### config.mk
export PLATFORM = ihp-sg13g2
export DESIGN_NAME = uart_tx_serializer_flat
export DESIGN_NICKNAME = d
export VERILOG_FILES = /design/src/rtl/uart_tx_serializer_if.sv /design/src/rtl/uart_tx_serializer.sv /design/src/flat_wrapper.sv
export SDC_FILE = /design/constraint.sdc
export NUM_CORES = 1
export LEC_CHECK = 0
export ABC_AREA = 1
export BUFFER_PORTS_ARGS = -buffer_cell sg13g2_buf_2
export CORE_ASPECT_RATIO = 0.9
export CORE_MARGIN = 25
export CORE_UTILIZATION = 40
export DETAILED_ROUTE_END_ITERATION = 8
export PLACE_DENSITY = 0.6
export RECOVER_POWER = 100
export SYNTH_ARGS = -nofsm -noshare
export SYNTH_HDL_FRONTEND = slang
export SYNTH_SLANG_ARGS = --single-unit
### constraint.sdc
create_clock -name clk -period 1.4 [get_ports clk]
set_input_delay 0.07 -clock clk [delete_from_list [all_inputs] [get_ports clk]]
set_output_delay 0.07 -clock clk [all_outputs]
set_load 0.005 [all_outputs]
### src/rtl/uart_tx_serializer_if.sv
// Byte handshake between a producer and the UART frame transmitter.
// The producer drives data_in/data_valid. The transmitter answers with data_ready.
interface uart_tx_serializer_if #(
    parameter int DATA_WIDTH = 8
);
    logic [DATA_WIDTH-1:0] data_in;
    logic                  data_valid;
    logic                  data_ready;

    modport master (
        output data_in,
        output data_valid,
        input  data_ready
    );

    modport slave (
        input  data_in,
        input  data_valid,
        output data_ready
    );
endinterface

### src/rtl/uart_tx_serializer.sv
// UART frame transmitter: start bit, MSB-first data, optional even parity, stop bit(s).
// The bit period is chosen from SelBaudRate and frozen for the whole frame at accept time.
module uart_tx_serializer #(
    parameter int CLK_FREQ   = 10_000_000,
    parameter int DATA_WIDTH = 8,
    parameter int PARITY_EN  = 1,
    parameter int STOP_BITS  = 1
) (
    input  logic                 clk,
    input  logic                 rst,
    input  logic [1:0]           SelBaudRate,
    uart_tx_serializer_if.slave  bus,
    output logic                 tx,
    output logic                 tx_busy,
    output logic                 tx_done
);

    localparam int DIV_4800   = CLK_FREQ / 4800;
    localparam int DIV_9600   = CLK_FREQ / 9600;
    localparam int DIV_57600  = CLK_FREQ / 57600;
    localparam int DIV_115200 = CLK_FREQ / 115200;
    localparam int CNT_W      = $clog2(DIV_4800 + 1);
    localparam int BIT_W      = $clog2(DATA_WIDTH + 1);

    localparam logic [BIT_W-1:0] LAST_DATA = BIT_W'(DATA_WIDTH - 1);
    localparam logic [BIT_W-1:0] LAST_STOP = BIT_W'(STOP_BITS - 1);

    typedef enum logic [2:0] {
        ST_IDLE   = 3'd0,
        ST_START  = 3'd1,
        ST_DATA   = 3'd2,
        ST_PARITY = 3'd3,
        ST_STOP   = 3'd4
    } state_t;

    function automatic logic even_parity(input logic [DATA_WIDTH-1:0] d);
        return ^d;
    endfunction

    state_t                 state_r, state_nxt_s;
    logic [DATA_WIDTH-1:0]  shift_r, shift_nxt_s;
    logic [CNT_W-1:0]       baud_r, baud_nxt_s;
    logic [CNT_W-1:0]       div_r, div_nxt_s, div_sel_s;
    logic [BIT_W-1:0]       bit_r, bit_nxt_s;
    logic                   parity_r, parity_nxt_s;
    logic                   tx_r, tx_nxt_s;
    logic                   busy_r, busy_nxt_s;
    logic                   done_r, done_nxt_s;
    logic                   accept_s;
    logic                   bit_end_s;

    assign bus.data_ready = (state_r == ST_IDLE) && !rst;
    assign accept_s       = bus.data_valid && bus.data_ready;
    assign bit_end_s      = (baud_r == {CNT_W{1'b0}});
    assign tx             = tx_r;
    assign tx_busy        = busy_r;
    assign tx_done        = done_r;

    // Bit-period lookup for the requested baud rate
    always_comb begin
        div_sel_s = CNT_W'(DIV_115200);
        case (SelBaudRate)
            2'b00:   div_sel_s = CNT_W'(DIV_4800);
            2'b01:   div_sel_s = CNT_W'(DIV_9600);
            2'b10:   div_sel_s = CNT_W'(DIV_57600);
            2'b11:   div_sel_s = CNT_W'(DIV_115200);
            default: div_sel_s = CNT_W'(DIV_115200);
        endcase
    end

    // State register
    always_ff @(posedge clk or posedge rst) begin
        if (rst) begin
            state_r <= ST_IDLE;
        end else begin
            state_r <= state_nxt_s;
        end
    end

    // Next-state logic: every non-idle state lasts one full bit period
    always_comb begin
        state_nxt_s = state_r;
        case (state_r)
            ST_IDLE: begin
                if (accept_s) state_nxt_s = ST_START;
                else          state_nxt_s = ST_IDLE;
            end
            ST_START: begin
                if (bit_end_s) state_nxt_s = ST_DATA;
                else           state_nxt_s = ST_START;
            end
            ST_DATA: begin
                if (bit_end_s && (bit_r == LAST_DATA)) begin
                    state_nxt_s = (PARITY_EN != 0) ? ST_PARITY : ST_STOP;
                end else begin
                    state_nxt_s = ST_DATA;
                end
            end
            ST_PARITY: begin
                if (bit_end_s) state_nxt_s = ST_STOP;
                else           state_nxt_s = ST_PARITY;
            end
            ST_STOP: begin
                if (bit_end_s && (bit_r == LAST_STOP)) state_nxt_s = ST_IDLE;
                else                                   state_nxt_s = ST_STOP;
            end
            default: state_nxt_s = ST_IDLE;
        endcase
    end

    // Datapath next values: shift register, baud/bit counters, latched divider
    always_comb begin
        shift_nxt_s  = shift_r;
        baud_nxt_s   = baud_r;
        bit_nxt_s    = bit_r;
        parity_nxt_s = parity_r;
        div_nxt_s    = div_r;
        case (state_r)
            ST_IDLE: begin
                if (accept_s) begin
                    shift_nxt_s  = bus.data_in;
                    parity_nxt_s = even_parity(bus.data_in);
                    baud_nxt_s   = div_sel_s - CNT_W'(1);
                    bit_nxt_s    = {BIT_W{1'b0}};
                    div_nxt_s    = div_sel_s;
                end else begin
                    baud_nxt_s   = baud_r;
                end
            end
            ST_START, ST_DATA, ST_PARITY, ST_STOP: begin
                if (bit_end_s) begin
                    baud_nxt_s = div_r - CNT_W'(1);
                end else begin
                    baud_nxt_s = baud_r - CNT_W'(1);
                end
                if (bit_end_s && (state_r == ST_DATA)) begin
                    shift_nxt_s = {shift_r[DATA_WIDTH-2:0], 1'b0};
                    bit_nxt_s   = (bit_r == LAST_DATA) ? {BIT_W{1'b0}} : bit_r + BIT_W'(1);
                end else if (bit_end_s && (state_r == ST_STOP)) begin
                    // Leaving STOP clears the counters so IDLE always looks like reset
                    if (bit_r == LAST_STOP) begin
                        bit_nxt_s  = {BIT_W{1'b0}};
                        baud_nxt_s = {CNT_W{1'b0}};
                    end else begin
                        bit_nxt_s  = bit_r + BIT_W'(1);
                    end
                end else begin
                    bit_nxt_s = bit_r;
                end
            end
            default: begin
                baud_nxt_s = {CNT_W{1'b0}};
                bit_nxt_s  = {BIT_W{1'b0}};
            end
        endcase
    end

    // Datapath registers
    always_ff @(posedge clk or posedge rst) begin
        if (rst) begin
            shift_r  <= {DATA_WIDTH{1'b0}};
            baud_r   <= {CNT_W{1'b0}};
            bit_r    <= {BIT_W{1'b0}};
            parity_r <= 1'b0;
            div_r    <= {CNT_W{1'b0}};
        end else begin
            shift_r  <= shift_nxt_s;
            baud_r   <= baud_nxt_s;
            bit_r    <= bit_nxt_s;
            parity_r <= parity_nxt_s;
            div_r    <= div_nxt_s;
        end
    end

    // Output logic, decoded from the next state so tx changes with the state edge
    always_comb begin
        tx_nxt_s = 1'b1;
        case (state_nxt_s)
            ST_IDLE:   tx_nxt_s = 1'b1;
            ST_START:  tx_nxt_s = 1'b0;
            ST_DATA:   tx_nxt_s = shift_nxt_s[DATA_WIDTH-1];
            ST_PARITY: tx_nxt_s = parity_nxt_s;
            ST_STOP:   tx_nxt_s = 1'b1;
            default:   tx_nxt_s = 1'b1;
        endcase
        busy_nxt_s = (state_nxt_s != ST_IDLE);
        done_nxt_s = (state_r == ST_STOP) && (state_nxt_s == ST_IDLE);
    end

    // Registered outputs
    always_ff @(posedge clk or posedge rst) begin
        if (rst) begin
            tx_r   <= 1'b1;
            busy_r <= 1'b0;
            done_r <= 1'b0;
        end else begin
            tx_r   <= tx_nxt_s;
            busy_r <= busy_nxt_s;
            done_r <= done_nxt_s;
        end
    end

endmodule

### src/flat_wrapper.sv
// flat-port wrapper written by rule: the top's interface ports become plain ports
module uart_tx_serializer_flat 
#(
    parameter int CLK_FREQ   = 10_000_000,
    parameter int DATA_WIDTH = 8,
    parameter int PARITY_EN  = 1,
    parameter int STOP_BITS  = 1
)
  (clk, rst, SelBaudRate, tx, tx_busy, tx_done, bus_data_in, bus_data_valid, bus_data_ready);
  uart_tx_serializer_if #(.DATA_WIDTH(DATA_WIDTH)) bus_i ();
  input  logic clk;
  input  logic rst;
  input  logic [1:0] SelBaudRate;
  output logic tx;
  output logic tx_busy;
  output logic tx_done;
  input wire logic [$bits(bus_i.data_in)-1:0] bus_data_in;
  input wire logic [$bits(bus_i.data_valid)-1:0] bus_data_valid;
  output wire logic [$bits(bus_i.data_ready)-1:0] bus_data_ready;
  assign bus_i.data_in = bus_data_in;
  assign bus_i.data_valid = bus_data_valid;
  assign bus_data_ready = bus_i.data_ready;
  uart_tx_serializer #(.CLK_FREQ(CLK_FREQ), .DATA_WIDTH(DATA_WIDTH), .PARITY_EN(PARITY_EN), .STOP_BITS(STOP_BITS)) u_core (.clk(clk), .rst(rst), .SelBaudRate(SelBaudRate), .bus(bus_i), .tx(tx), .tx_busy(tx_busy), .tx_done(tx_done));
endmodule
Word level (Yosys, flattened, before mapping)
Cells that the tools add are included.

Register bits: 43. Bits in latches: 0. RAM bits: 0. Memory bits (read-only): 0. Memories kept: 0.

Add/sub/neg operators: 4. Multipliers: 0. Div/mod/pow operators: 0. $lt $le $gt $ge: 0. Eq/ne operators: 14. Shift-type cells: 0. Muxes and demuxes: 25. Bitwise gates (word level): 0. Reductions and logical operators: 20.

Operator list (count): two-way mux 12 bit (5); one-hot mux 12 bit (4 select lines) (1); subtractor 12 x 1 -> 12 bit (second input constant) (3); one-hot mux 12 bit (2 select lines) (1); two-way mux 4 bit (5); two-way mux 8 bit (2); one-hot mux 8 bit (2 select lines) (1); one-hot mux 3 bit (5 select lines) (1); == test 3 x 2 -> 1 bit (second input constant) (4); logical NOT 12 bit (1); one-hot mux 4 bit (2 select lines) (1); parity 8 bit (1); logical AND 1 bit (7); == test 3 x 1 -> 1 bit (second input constant) (2); logical NOT 3 bit (2); two-way mux 3 bit (2); adder 4 x 1 -> 4 bit (second input constant) (1); == test 2 bit (second input constant) (2); == test 4 x 3 -> 1 bit (second input constant) (1); logical NOT 4 bit (1); two-way mux 1 bit (4); != test 2 x 1 -> 1 bit (second input constant) (2); AND reduction 2 bit (2); OR reduction 4 bit (1); 10 further kinds (10).

Depth between registers and ports, before layout
Gate-level depths: netlist (run 1).

Word-level depth: 7. Depth in mapped cells: 15. Mapped depth without buffers: 14.

Worst setup path before layout (run 1)
Ideal clock, no wire load.

Path type: flip-flop to flip-flop. Start: register u_core.baud_r[2]. End: register u_core.baud_r[11]. Data arrival time: 1.267 ns. Setup slack: 0.013 ns. Cell stages (with the launch flop): 13. Cell sequence: dfrbpq_1 > nor2_1 > and2_2 > nand2_2 > inv_8 > a21oi_2 > nand4_1 > nor3_2 > nand2_2 > nor2_2 > nand4_1 > nand3_1 > nand2_1.

Cells in the longest elaborated chain, start to end: 6. Elaborated cells on any way between the ends: 9. Classes of those cells: add/sub (1); mux (5); reduce/logical (3).

Ends and longest elaborated chain: start, declared (RTL line uart_tx_serializer.sv:42) `logic [CNT_W-1:0] baud_r, baud_nxt_s;`; start signal, assigned (RTL line uart_tx_serializer.sv:162) `baud_r <= {CNT_W{1'b0}};`; start signal, assigned (RTL line uart_tx_serializer.sv:168) `baud_r <= baud_nxt_s;`; subtractor 12 x 1 -> 12 bit or logical NOT 12 bit (tied branches) (RTL line uart_tx_serializer.sv:134, uart_tx_serializer.sv:54); two-way mux 12 bit (RTL line uart_tx_serializer.sv:131) `if (bit_end_s) begin`; two-way mux 12 bit (RTL line uart_tx_serializer.sv:141) `if (bit_r == LAST_STOP) begin`; two-way mux 12 bit (RTL line uart_tx_serializer.sv:139) `end else if (bit_end_s && (state_r == ST_STOP)) begin`; two-way mux 12 bit * (RTL line uart_tx_serializer.sv:136) `if (bit_end_s && (state_r == ST_DATA)) begin`; one-hot mux 12 bit (2 select lines) * (RTL line uart_tx_serializer.sv:118) `case (state_r)`.

Mark *: on every way between the ends. The rest lies on a longest branch, timed or not. A chain may end at the register's enable or synchronous reset.

Final worst setup path (run 1)
Start: register u_core.baud_r[3]. End: register u_core.baud_r[10].

The elaborated chain is that of the path after synthesis.

==> results of run 1 <==
[worst min-delay path by stage]
| stage | slack (ns) | from | endpoint |
|---|---|---|---|
| final | 0.03 | bus_data_in[0] | u_core.shift_r[0] |
| after global routing | 0.02 | bus_data_in[0] | u_core.shift_r[0] |
| after CTS | 0.01 | bus_data_in[0] | u_core.shift_r[0] |
| after detailed placement | 0.26 | bus_data_in[0] | u_core.shift_r[0] |
| after global placement | 0.27 | bus_data_in[0] | u_core.shift_r[0] |
| after floorplan | 0.16 | rst | bus_data_ready |
[critical path, stage by stage (launching register included)]
cell      delay, ns
dfrbpq_2       0.20
nor2_1         0.04
and2_2         0.10
nand2_2        0.09
inv_8          0.04
a21oi_2        0.09
nand4_1        0.13
buf_4          0.11
nor3_2         0.13
buf_1          0.10
nand4_1        0.08
nand2_1        0.06
nand2_1        0.06
nand2_1        0.04
a21oi_1        0.05
[synth_stat cells, types with 4 or more instances]
cell type and count:
a22oi_1 10, inv_1 37, nand4_1 4, nor2_2 6, dfrbpq_1 40, xnor2_1 9, a21oi_1 21, o21ai_1 19
a21o_1 8, nor3_1 7, nand2_1 39, nor2_1 26, nand3_1 8
[stage by stage]
step                      setup TNS [ns]  hold WS, ns
after floorplan                        0       0.1648
after global placement          -0.04118       0.2682
after detailed placement        -0.08729       0.2641
after CTS                              0      0.01269
after global routing              -1.292      0.02201
final                           -0.05092      0.02854
[logic make-up after synthesis]
logic type | Yosys count | synth area share [%]
xor gates and xnor gates | 11 | 4.197
buffers and inverters | 42 | 6.629
DFF | 40 | 51.51
AOI/OAI and AO/OA | 60 | 15.82
and+or+nand+nor | 99 | 21.84
[routing by layer]
layer	vias up	track usage, %	wire [um]
Metal1	1004	-	-
Metal2	810	10.93	3656
Metal3	17	7.327	3056
Metal4	0	0	114
Metal5	-	0	0
[power groups by stage]
| stage | logic (mW) | registers [mW] | clock network [mW] |
|---|---|---|---|
| final | 1.51 | 2.33 | 0.483 |
| after global routing | 1.70 | 2.36 | 0.548 |
| after CTS | 1.31 | 2.31 | 0.503 |
| after detailed placement | 1.28 | 2.33 | 0 |
| after global placement | 1.27 | 2.32 | 0 |
| after floorplan | 0.933 | 2.27 | 0 |
[cell usage in the layout (no fill, tap or decap)]
cell type	count
inv_2	3
xnor2_1	9
and2_1	1
nand2b_1	1
nor2_2	16
nor3_1	6
buf_2	15
buf_8	2
buf_1	44
inv_8	1
dfrbpq_1	29
dfrbpq_2	11
o21ai_1	19
nand3_1	8
buf_4	14
a21oi_1	21
a22oi_1	10
a21oi_2	2
nor3_2	2
nand3b_1	2
nor2_1	16
inv_1	34
nor4_2	1
xor2_1	2
nand2_1	34
and2_2	1
nand2_2	7
nand4_1	4
a21o_1	8
[area by class of cell]
class                   count  share of cell area (%)
inverters                  38                   4.928
flip-flops and latches     40                   43.36
clock buffers               9                   2.862
repair buffers             66                   12.60
multi-input cells         170                   36.25
[what timing repair did]
item                                    CTS  global route
setup buffers                             2            18
gates resized for setup                   0            37
gates cloned                              0             0
pin swaps                                 2            15
endpoints found under the setup margin    5            28
[sequential cells by signal (all words and copies together) (netlist names)]
name / flops
u_core.div_r: 9
u_core.parity_r: 1
u_core.tx: 1
u_core.bit_r: 4
u_core.tx_busy: 1
u_core.tx_done: 1
u_core.shift_r: 8
u_core.baud_r: 12
u_core.state_r: 3
==> results.txt, run 1 <==
Final Hold Fails: 0
Instance count of the mapped netlist: 252
Clock Power Share: 11.2%
Root Driver: buf_4
Num tapcells: 0
CTS hold repair buffers: 0
Share of cells above drive strength 1: 23.22%
Die H: 142.5 um
Setup crit end: u_core.baud_r[10]
Core footprint: 9275 um^2
Die width: 152.8 um
Final period util: 102.3%
Clock transition at the registers of the reported paths: 0.04 ns
Worst Skew: 0.006256 ns
Critical Path Sink Type: flop
Rel. slew slack: 88.11%
Initial DRC count: 89
PD cells: 946.6 nW/um^2
Post-Syn Area per Cell: 15.10 um^2
Max FO, Critical Path: 5
Antenna-violating nets left: 0
Mapped Nets: 265
Period minus WS final: 1.432 ns
Avg WL per Cell: 21.14 um
Failing checks: setup timing
Int Power: 3.081 mW
WL final: 6827 um
Max Cap Viol: 0
N_diodes: 0
#FFs+latches synth: 40
IO Pins: 17
Reg power frac: 53.9%
Gr usage total: 4.449%
Vias in the first global route: 1,852
Buffers on Ports: 16
RSZ-0062 raised after global routing: yes
Initial Util: 41.02%
CTS buffer count: 9
Area occupied by registers: 1980 um^2
Critical Path RT: 1.51 ns
Status: finished, violations left
First-pass GRT wire length: 10,890 um
Via count: 1,831
# rows: 24
Leakage: 313.4 nW
Hold Path Depth: 3
Least-Margin Pin Slew: 0.2981 ns
Peak VDD IR: 9.876 mV
Place WS: -0.03773 ns
Logic pwr share: 34.9%
Pins over their fanout limit: 0
Crit path DAT: 1.54 ns
Skew-Pair Late Insertion Delay: 0.23 ns
Util after Layout: 49.22%
Synth top area cells: dfrbpq_1 52%, nand2_1 7.4%, inv_1 5.3%
Cell Area, Synth: 3805 um^2
H-tree depth: 3
Total grt overflow: 0
Placed Cells: 296
Terminus of the critical flop-to-flop path: u_core.baud_r[10]
Initial DRT Pass Iterations: 4
CTS tree: done
DP HPWL: 5153 um
CP Class: reg -> reg
Cell taking the most area after synthesis: dfrbpq_1
Setup crit start: u_core.baud_r[3]
Max-slew violations: 0
Area post-placement: 4180 um^2
Setup-failing EPs final: 2
Worst min path class: in -> reg
Area Overhead vs Synth: 19.98%
DR vias/cell: 5.669
Number of warnings issued by yosys: 1
Crit start category: flop
Max Clk Rate: 698.6 MHz
Critical R2R Launch: u_core.baud_r[3]
Area of the multi-input gates: 1655 um^2
# DRC: 0
R2r worst-path depth: 14
Initial antenna violation count: 0
Layout Cells excl Fill: 323
Clk buf depth: 2
Psw: 1.240 mW
Synth unique cells: 25
Fin area: 4565 um^2
GP Congestion: 0.4661
Die ar.: 21,780 um^2
Switching share of total power: 28.69%
Top-area cell type share of the netlist area: 51.51%
Worst R2R Setup Slack: -0.03 ns
Largest net degree at the start of global routing: 9
Min setup slack post-route: -0.03154 ns
Fillers: 566
# nets final: 338
Final total power: 4.321 mW
Post-synth top flop: dfrbpq_1
Seq/Total Area, Yosys: 51.51%
Clock Sinks: 40
(Power assumes the default switching activity.)
==> run 2: changes to the inputs <==
- SKIP_CTS_REPAIR_TIMING: unset -> 1
==> results.txt, run 2 (synthesis gave the netlist of run 1 again) <==
Commonest cells after routing, fill and taps aside: 46 x buf_1, 35 x inv_1, 29 x dfrbpq_1
GP Congestion: 0.4661 (unchanged)
Period minus WS final: 1.434 ns (+0.002489 ns)
Gr usage total: 4.421% (-0.028 points)
Initial antenna violation count: 0 (unchanged)
Buffers on Ports: 16 (unchanged)
Clock Sinks: 40 (unchanged)
DR vias/cell: 5.719 (+0.89%)
Peak VDD IR: 8.185 mV (-17%)
Initial Util: 41.02% (unchanged)
Crit start category: flop
Min setup slack post-route: -0.03403 ns (-0.002489 ns)
Total grt overflow: 0 (unchanged)
Share of cells above drive strength 1: 27.16% (+3.9 points)
Switching share of total power: 29.19% (+0.50 points)
Largest Register: u_core.baud_r
Worst Skew: 0.006298 ns (+0.00004148 ns)
Max Clk Rate: 697.3 MHz (-0.17%)
Avg WL per Cell: 21.57 um (+2.1%)
Final Hold Fails: 0 (unchanged)
Metal4 routed WL: 250 um (+120%)
Rel. slew slack: 87.74% (-0.37 points)
CTS tree: done
First-pass GRT wire length: 10,800 um (-0.79%)
Final total power: 4.399 mW (+1.8%)
Status: finished, violations left
Core footprint: 9275 um^2 (unchanged)
Max-slew violations: 0 (unchanged)
Antenna-violating nets left: 0 (unchanged)
Top sig layer: Metal4
Cell mode on critical path: nand2_1
Pins over their fanout limit: 0 (unchanged)
Die H: 142.5 um (unchanged)
Die ar.: 21,780 um^2 (unchanged)
Skew-Pair Late Insertion Delay: 0.23 ns (about the same)
Metal3 routed WL: 3067 um (+0.36%)
Area Overhead vs Synth: 21.79%
# DRC: 0 (unchanged)
# nets final: 339 (+0.30%)
Critical Path RT: 1.51 ns (about the same)
Crit path cell chain: nor2_1, and2_2, nand3_1, nand2b_1, nor2_2, nand4_1, buf_4, nor3_2, buf_1, nand4_1, nand2_1, nand2_1, nand2_1, a21oi_1
Logic pwr share: 36.0% (+1.1 points)
Critical Path Sink Type: flop
Place WS: -0.03773 ns (unchanged)
Largest registers: u_core.baud_r: 12 flops, u_core.div_r: 9 flops, u_core.shift_r: 8 flops
Num tapcells: 0 (unchanged)
DRT Metal2 WL: 3672 um (+0.44%)
DP HPWL: 5153 um (unchanged)
RSZ-0062 raised after global routing: yes
Failing checks: setup timing
CP Class: reg -> reg
Via count: 1,853 (+1.2%)
Area occupied by registers: 1980 um^2 (unchanged)
Worst min path class: in -> reg
Int Power: 3.115 mW (+1.1%)
CTS buffer count: 9 (unchanged)
Clock transition at the registers of the reported paths: 0.04 ns (about the same)
N_diodes: 0 (unchanged)
H-tree depth: 3 (unchanged)
Critical path's slowest cell: dfrbpq_2
WL final: 6990 um (+2.4%)
Largest stage delay on the critical path: 0.20 ns (about the same)
Largest net degree at the start of global routing: 9 (unchanged)
Initial DRC count: 106 (+19%)
Psw: 1.284 mW (+3.6%)
Clock Power Share: 11.0% (-0.2 points)
Number of buffers and inverters on the critical path: 2 (-1)
Die width: 152.8 um (unchanged)
Area of the multi-input gates: 1711 um^2 (+3.4%)
IO Pins: 17 (unchanged)
Root Driver: buf_4
Vias in the first global route: 1,836 (-0.86%)
Clk buf depth: 2 (unchanged)
Least-Margin Pin Slew: 0.3074 ns (+0.009281 ns)
Worst R2R Setup Slack: -0.03 ns (about the same)
Largest register FFs: 12 (unchanged)
Initial DRT Pass Iterations: 4 (unchanged)
PD cells: 949.3 nW/um^2 (+0.29%)
Commonest non-fill, non-tap cell in the layout: buf_1
Leakage: 310.2 nW (-1.0%)
Max Cap Viol: 0 (unchanged)
Max FO, Critical Path: 3 (-2)
# rows: 24 (unchanged)
Setup-failing EPs final: 2 (unchanged)
Fillers: 567 (+0.18%)
Reg power frac: 53.0% (-0.9 points)
Crit path DAT: 1.55 ns (about the same)
Final period util: 102.4% (+0.18 points)
Cell family with most CP delay: simple AND/OR/NAND/NOR gates
[run 2: final cells by class]
cell class,instances,share of cell area (%)
clock buffers,9,2.819
inverters,38,4.816
multi-input cells,170,36.92
flip-flops and latches,40,42.72
repair buffers,67,12.73
[run 2: worst paths after layout]
| path | startpoint | endpoint | cells past startpoint |
|---|---|---|---|
| worst max-delay path | u_core.baud_r[3] | u_core.baud_r[10] | 14 |
| worst min-delay path | bus_data_in[0] | u_core.shift_r[0] | 3 |
| worst max register to register | u_core.baud_r[3] | u_core.baud_r[10] | 14 |
| worst min register to register | u_core.shift_r[5] | u_core.shift_r[5] | 2 |
| max in group asynchronous | rst | u_core.shift_r[5] | 4 |
| min in group asynchronous | rst | u_core.bit_r[0] | 2 |
[run 2: power groups by stage]
stage / registers [mW] / clock network [mW] / logic (mW)
floorplan: 2.27 / 0 / 0.933
global placement: 2.32 / 0 / 1.27
detailed placement: 2.33 / 0 / 1.28
CTS: 2.31 / 0.503 / 1.29
global route: 2.37 / 0.548 / 1.77
finish: 2.33 / 0.483 / 1.58
[run 2: stage by stage]
step,cell area (um^2),instances,util [%],hold WS (ns),setup TNS (ns)
2_1_floorplan,3805,252,-,0.1648,0
3_3_place_gp,4180,296,45.07,0.2682,-0.04118
3_5_place_dp,4180,296,45.07,0.2641,-0.08729
4_1_cts,4311,305,46.48,0.01269,-0.1776
5_1_grt,4634,324,49.96,0.02156,-1.856
6_report,4634,324,49.96,0.02703,-0.05593
[run 2: metal layers]
layer / GRT usage (%) / vias to the layer above
Metal5: 0 / -
Metal3: 7.295 / 32
Metal1: - / 1009
Metal4: 0 / 0
Metal2: 10.85 / 812
[run 2: worst min-delay path, cell delays in order]
cell and delay (ns):
buf_2 0.06, inv_1 0.03, o21ai_1 0.05
==> run 3: changes to the inputs <==
- CORE_UTILIZATION: 40 -> 30
- PLACE_DENSITY: 0.6 -> 0.48
==> results.txt, run 3 (synthesis gave the netlist of run 1 again) <==
Vias in the first global route: 1,977 (+7.7%)
CTS buffer count: 9 (unchanged)
Largest net degree at the start of global routing: 9 (unchanged)
Peak VDD IR: 7.415 mV (-9.4%)
Max Cap Viol: 0 (unchanged)
Setup crit start: u_core.baud_r[8]
Worst min path class: in -> reg
# DRC: 0 (unchanged)
# rows: 27 (+13%)
Min-delay src: bus_data_in[0]
Max Clk Rate: 715.6 MHz (+2.6%)
WL final: 7007 um (+0.24%)
Critical Path RT: 1.51 ns (about the same)
Largest Register: u_core.baud_r
Rel. slew slack: 90.55% (+2.8 points)
CP Class: reg -> reg
Share of cells above drive strength 1: 18.58% (-8.6 points)
Initial Util: 31.57% (-9.4 points)
Root Driver: buf_4
Final period util: 99.82% (-2.6 points)
Number of buffers and inverters on the critical path: 2 (unchanged)
N_diodes: 0 (unchanged)
Metal3 routed WL: 3561 um (+16%)
Die H: 156.8 um (+10%)
Core footprint: 12,050 um^2 (+30%)
Terminus of the critical flop-to-flop path: u_core.baud_r[11]
Fin area: 4483 um^2 (-3.2%)
Gr usage total: 3.837% (-0.58 points)
Final total power: 4.256 mW (-3.2%)
Area of the multi-input gates: 1629 um^2 (-4.8%)
DR vias/cell: 5.659 (-1.0%)
DRT Metal2 WL: 3397 um (-7.5%)
Critical Path Sink Type: flop
Max FO, Critical Path: 7 (+4)
Placed Cells: 303 (+2.4%)
Cell mode on critical path: nand2_2
Initial DRC count: 99 (-6.6%)
Crit start category: flop
Initial antenna violation count: 0 (unchanged)
Layout Cells excl Fill: 323 (-0.31%)
Clock Sinks: 40 (unchanged)
Util after Layout: 37.20% (-13 points)
Area post-placement: 4222 um^2 (+1.0%)
Largest register FFs: 12 (unchanged)
Die width: 168.7 um (+10%)
Metal4 routed WL: 48 um (-81%)
First-pass GRT wire length: 11,170 um (+3.5%)
DP HPWL: 5456 um (+5.9%)
Crit path DAT: 1.51 ns (-0.04 ns)
Max-slew violations: 0 (unchanged)
Skew-Pair Late Insertion Delay: 0.23 ns (about the same)
CTS tree: done
Num tapcells: 0 (unchanged)
Critical path's slowest cell: dfrbpq_1
Total grt overflow: 0 (unchanged)
Pins over their fanout limit: 0 (unchanged)
Worst R2R Setup Slack: 0.002 ns (+0.04 ns)
Clock transition at the registers of the reported paths: 0.05 ns (about the same)
Total stage count of the critical path: 14 (unchanged)
Hold Path Depth: 3 (unchanged)
Buffers on Ports: 16 (unchanged)
H-tree depth: 3 (unchanged)
Setup-failing EPs final: 0 (-2)
Via count: 1,828 (-1.3%)
Setup TNS: 0 ns (+0.05593 ns)
R2r worst-path depth: 14 (unchanged)
Least-Margin Pin Slew: 0.2369 ns (-0.07048 ns)
Largest stage delay on the critical path: 0.19 ns (about the same)
RSZ-0062 raised after global routing: yes
Critical R2R Launch: u_core.baud_r[8]
Area occupied by registers: 1978 um^2 (about the same)
Clk buf depth: 2 (unchanged)
Fillers: 795 (+40%)
Leakage: 489.1 nW (+58%)
WHS Endpoint: u_core.shift_r[0]
Cell family with most CP delay: simple AND/OR/NAND/NOR gates
Initial DRT Pass Iterations: 4 (unchanged)
Commonest non-fill, non-tap cell in the layout: buf_1
PD cells: 949.4 nW/um^2 (about the same)
IO Pins: 17 (unchanged)
Antenna-violating nets left: 0 (unchanged)
Worst Skew: 0.008019 ns (+0.001722 ns)
Die ar.: 26,460 um^2 (+21%)
# nets final: 338 (-0.29%)
Crit path cell chain: nor2_1, nand2_2, nor2_2, nand2_2, inv_8, a21oi_2, nand4_1, buf_2, nor3_2, nand2_2, nor2_2, nand4_1, nand3_1, nand2_1
Final Hold Fails: 0 (unchanged)
Status: finished clean
Commonest cells after routing, fill and taps aside: 50 x buf_1, 35 x inv_1, 35 x nand2_1
GP Congestion: 0.4867 (+4.4%)
Period minus WS final: 1.398 ns (-0.03650 ns)
Area Overhead vs Synth: 17.83%
Avg WL per Cell: 21.69 um (+0.55%)
Largest registers: u_core.baud_r: 12 flops, u_core.div_r: 9 flops, u_core.shift_r: 8 flops
==> run 3: layout make-up <==
type,instances,area share [%]
sequential,40,44.11
multi-input combinational,170,36.34
timing repair buffer,66,11.66
inverter,38,4.978
clock buffer,9,2.914
==> run 3: worst max path at each step <==
stage | to
detailed placement | u_core.tx
finish | u_core.baud_r[11]
global placement | u_core.tx
CTS | u_core.tx
global route | u_core.baud_r[11]
floorplan | u_core.baud_r[11]
==> run 3: worst register-to-register path: cells and delay by family, from the launching register on <==
family,cells,stage delay [ns]
compound gates,1,0.09
flops,1,0.19
buf+inv,2,0.16
simple gates,11,0.85
==> run 3: metrics by stage <==
stage	hold slack [ns]	worst slack, ns
finish	0.02537	0.002474
global placement	0.2690	-0.00003930
detailed placement	0.2670	-0.01876
global route	0.01784	-0.1433
floorplan	0.1648	0.01284
CTS	0.01560	-0.03649
==> run 3: power by group <==
group          switching (mW)  total [mW]  internal [mW]
logic                   0.822        1.45          0.632
clock network           0.258       0.494          0.236
registers               0.142        2.31           2.17
==> run 3: per-layer routing <==
layer / global-route usage [%] / part of all wire [%] / up-vias
Metal5: 0 / 0 / -
Metal4: 0.1037 / 0.69 / 0
Metal3: 6.860 / 51 / 7
Metal2: 8.575 / 48 / 817
Metal1: - / - / 1004
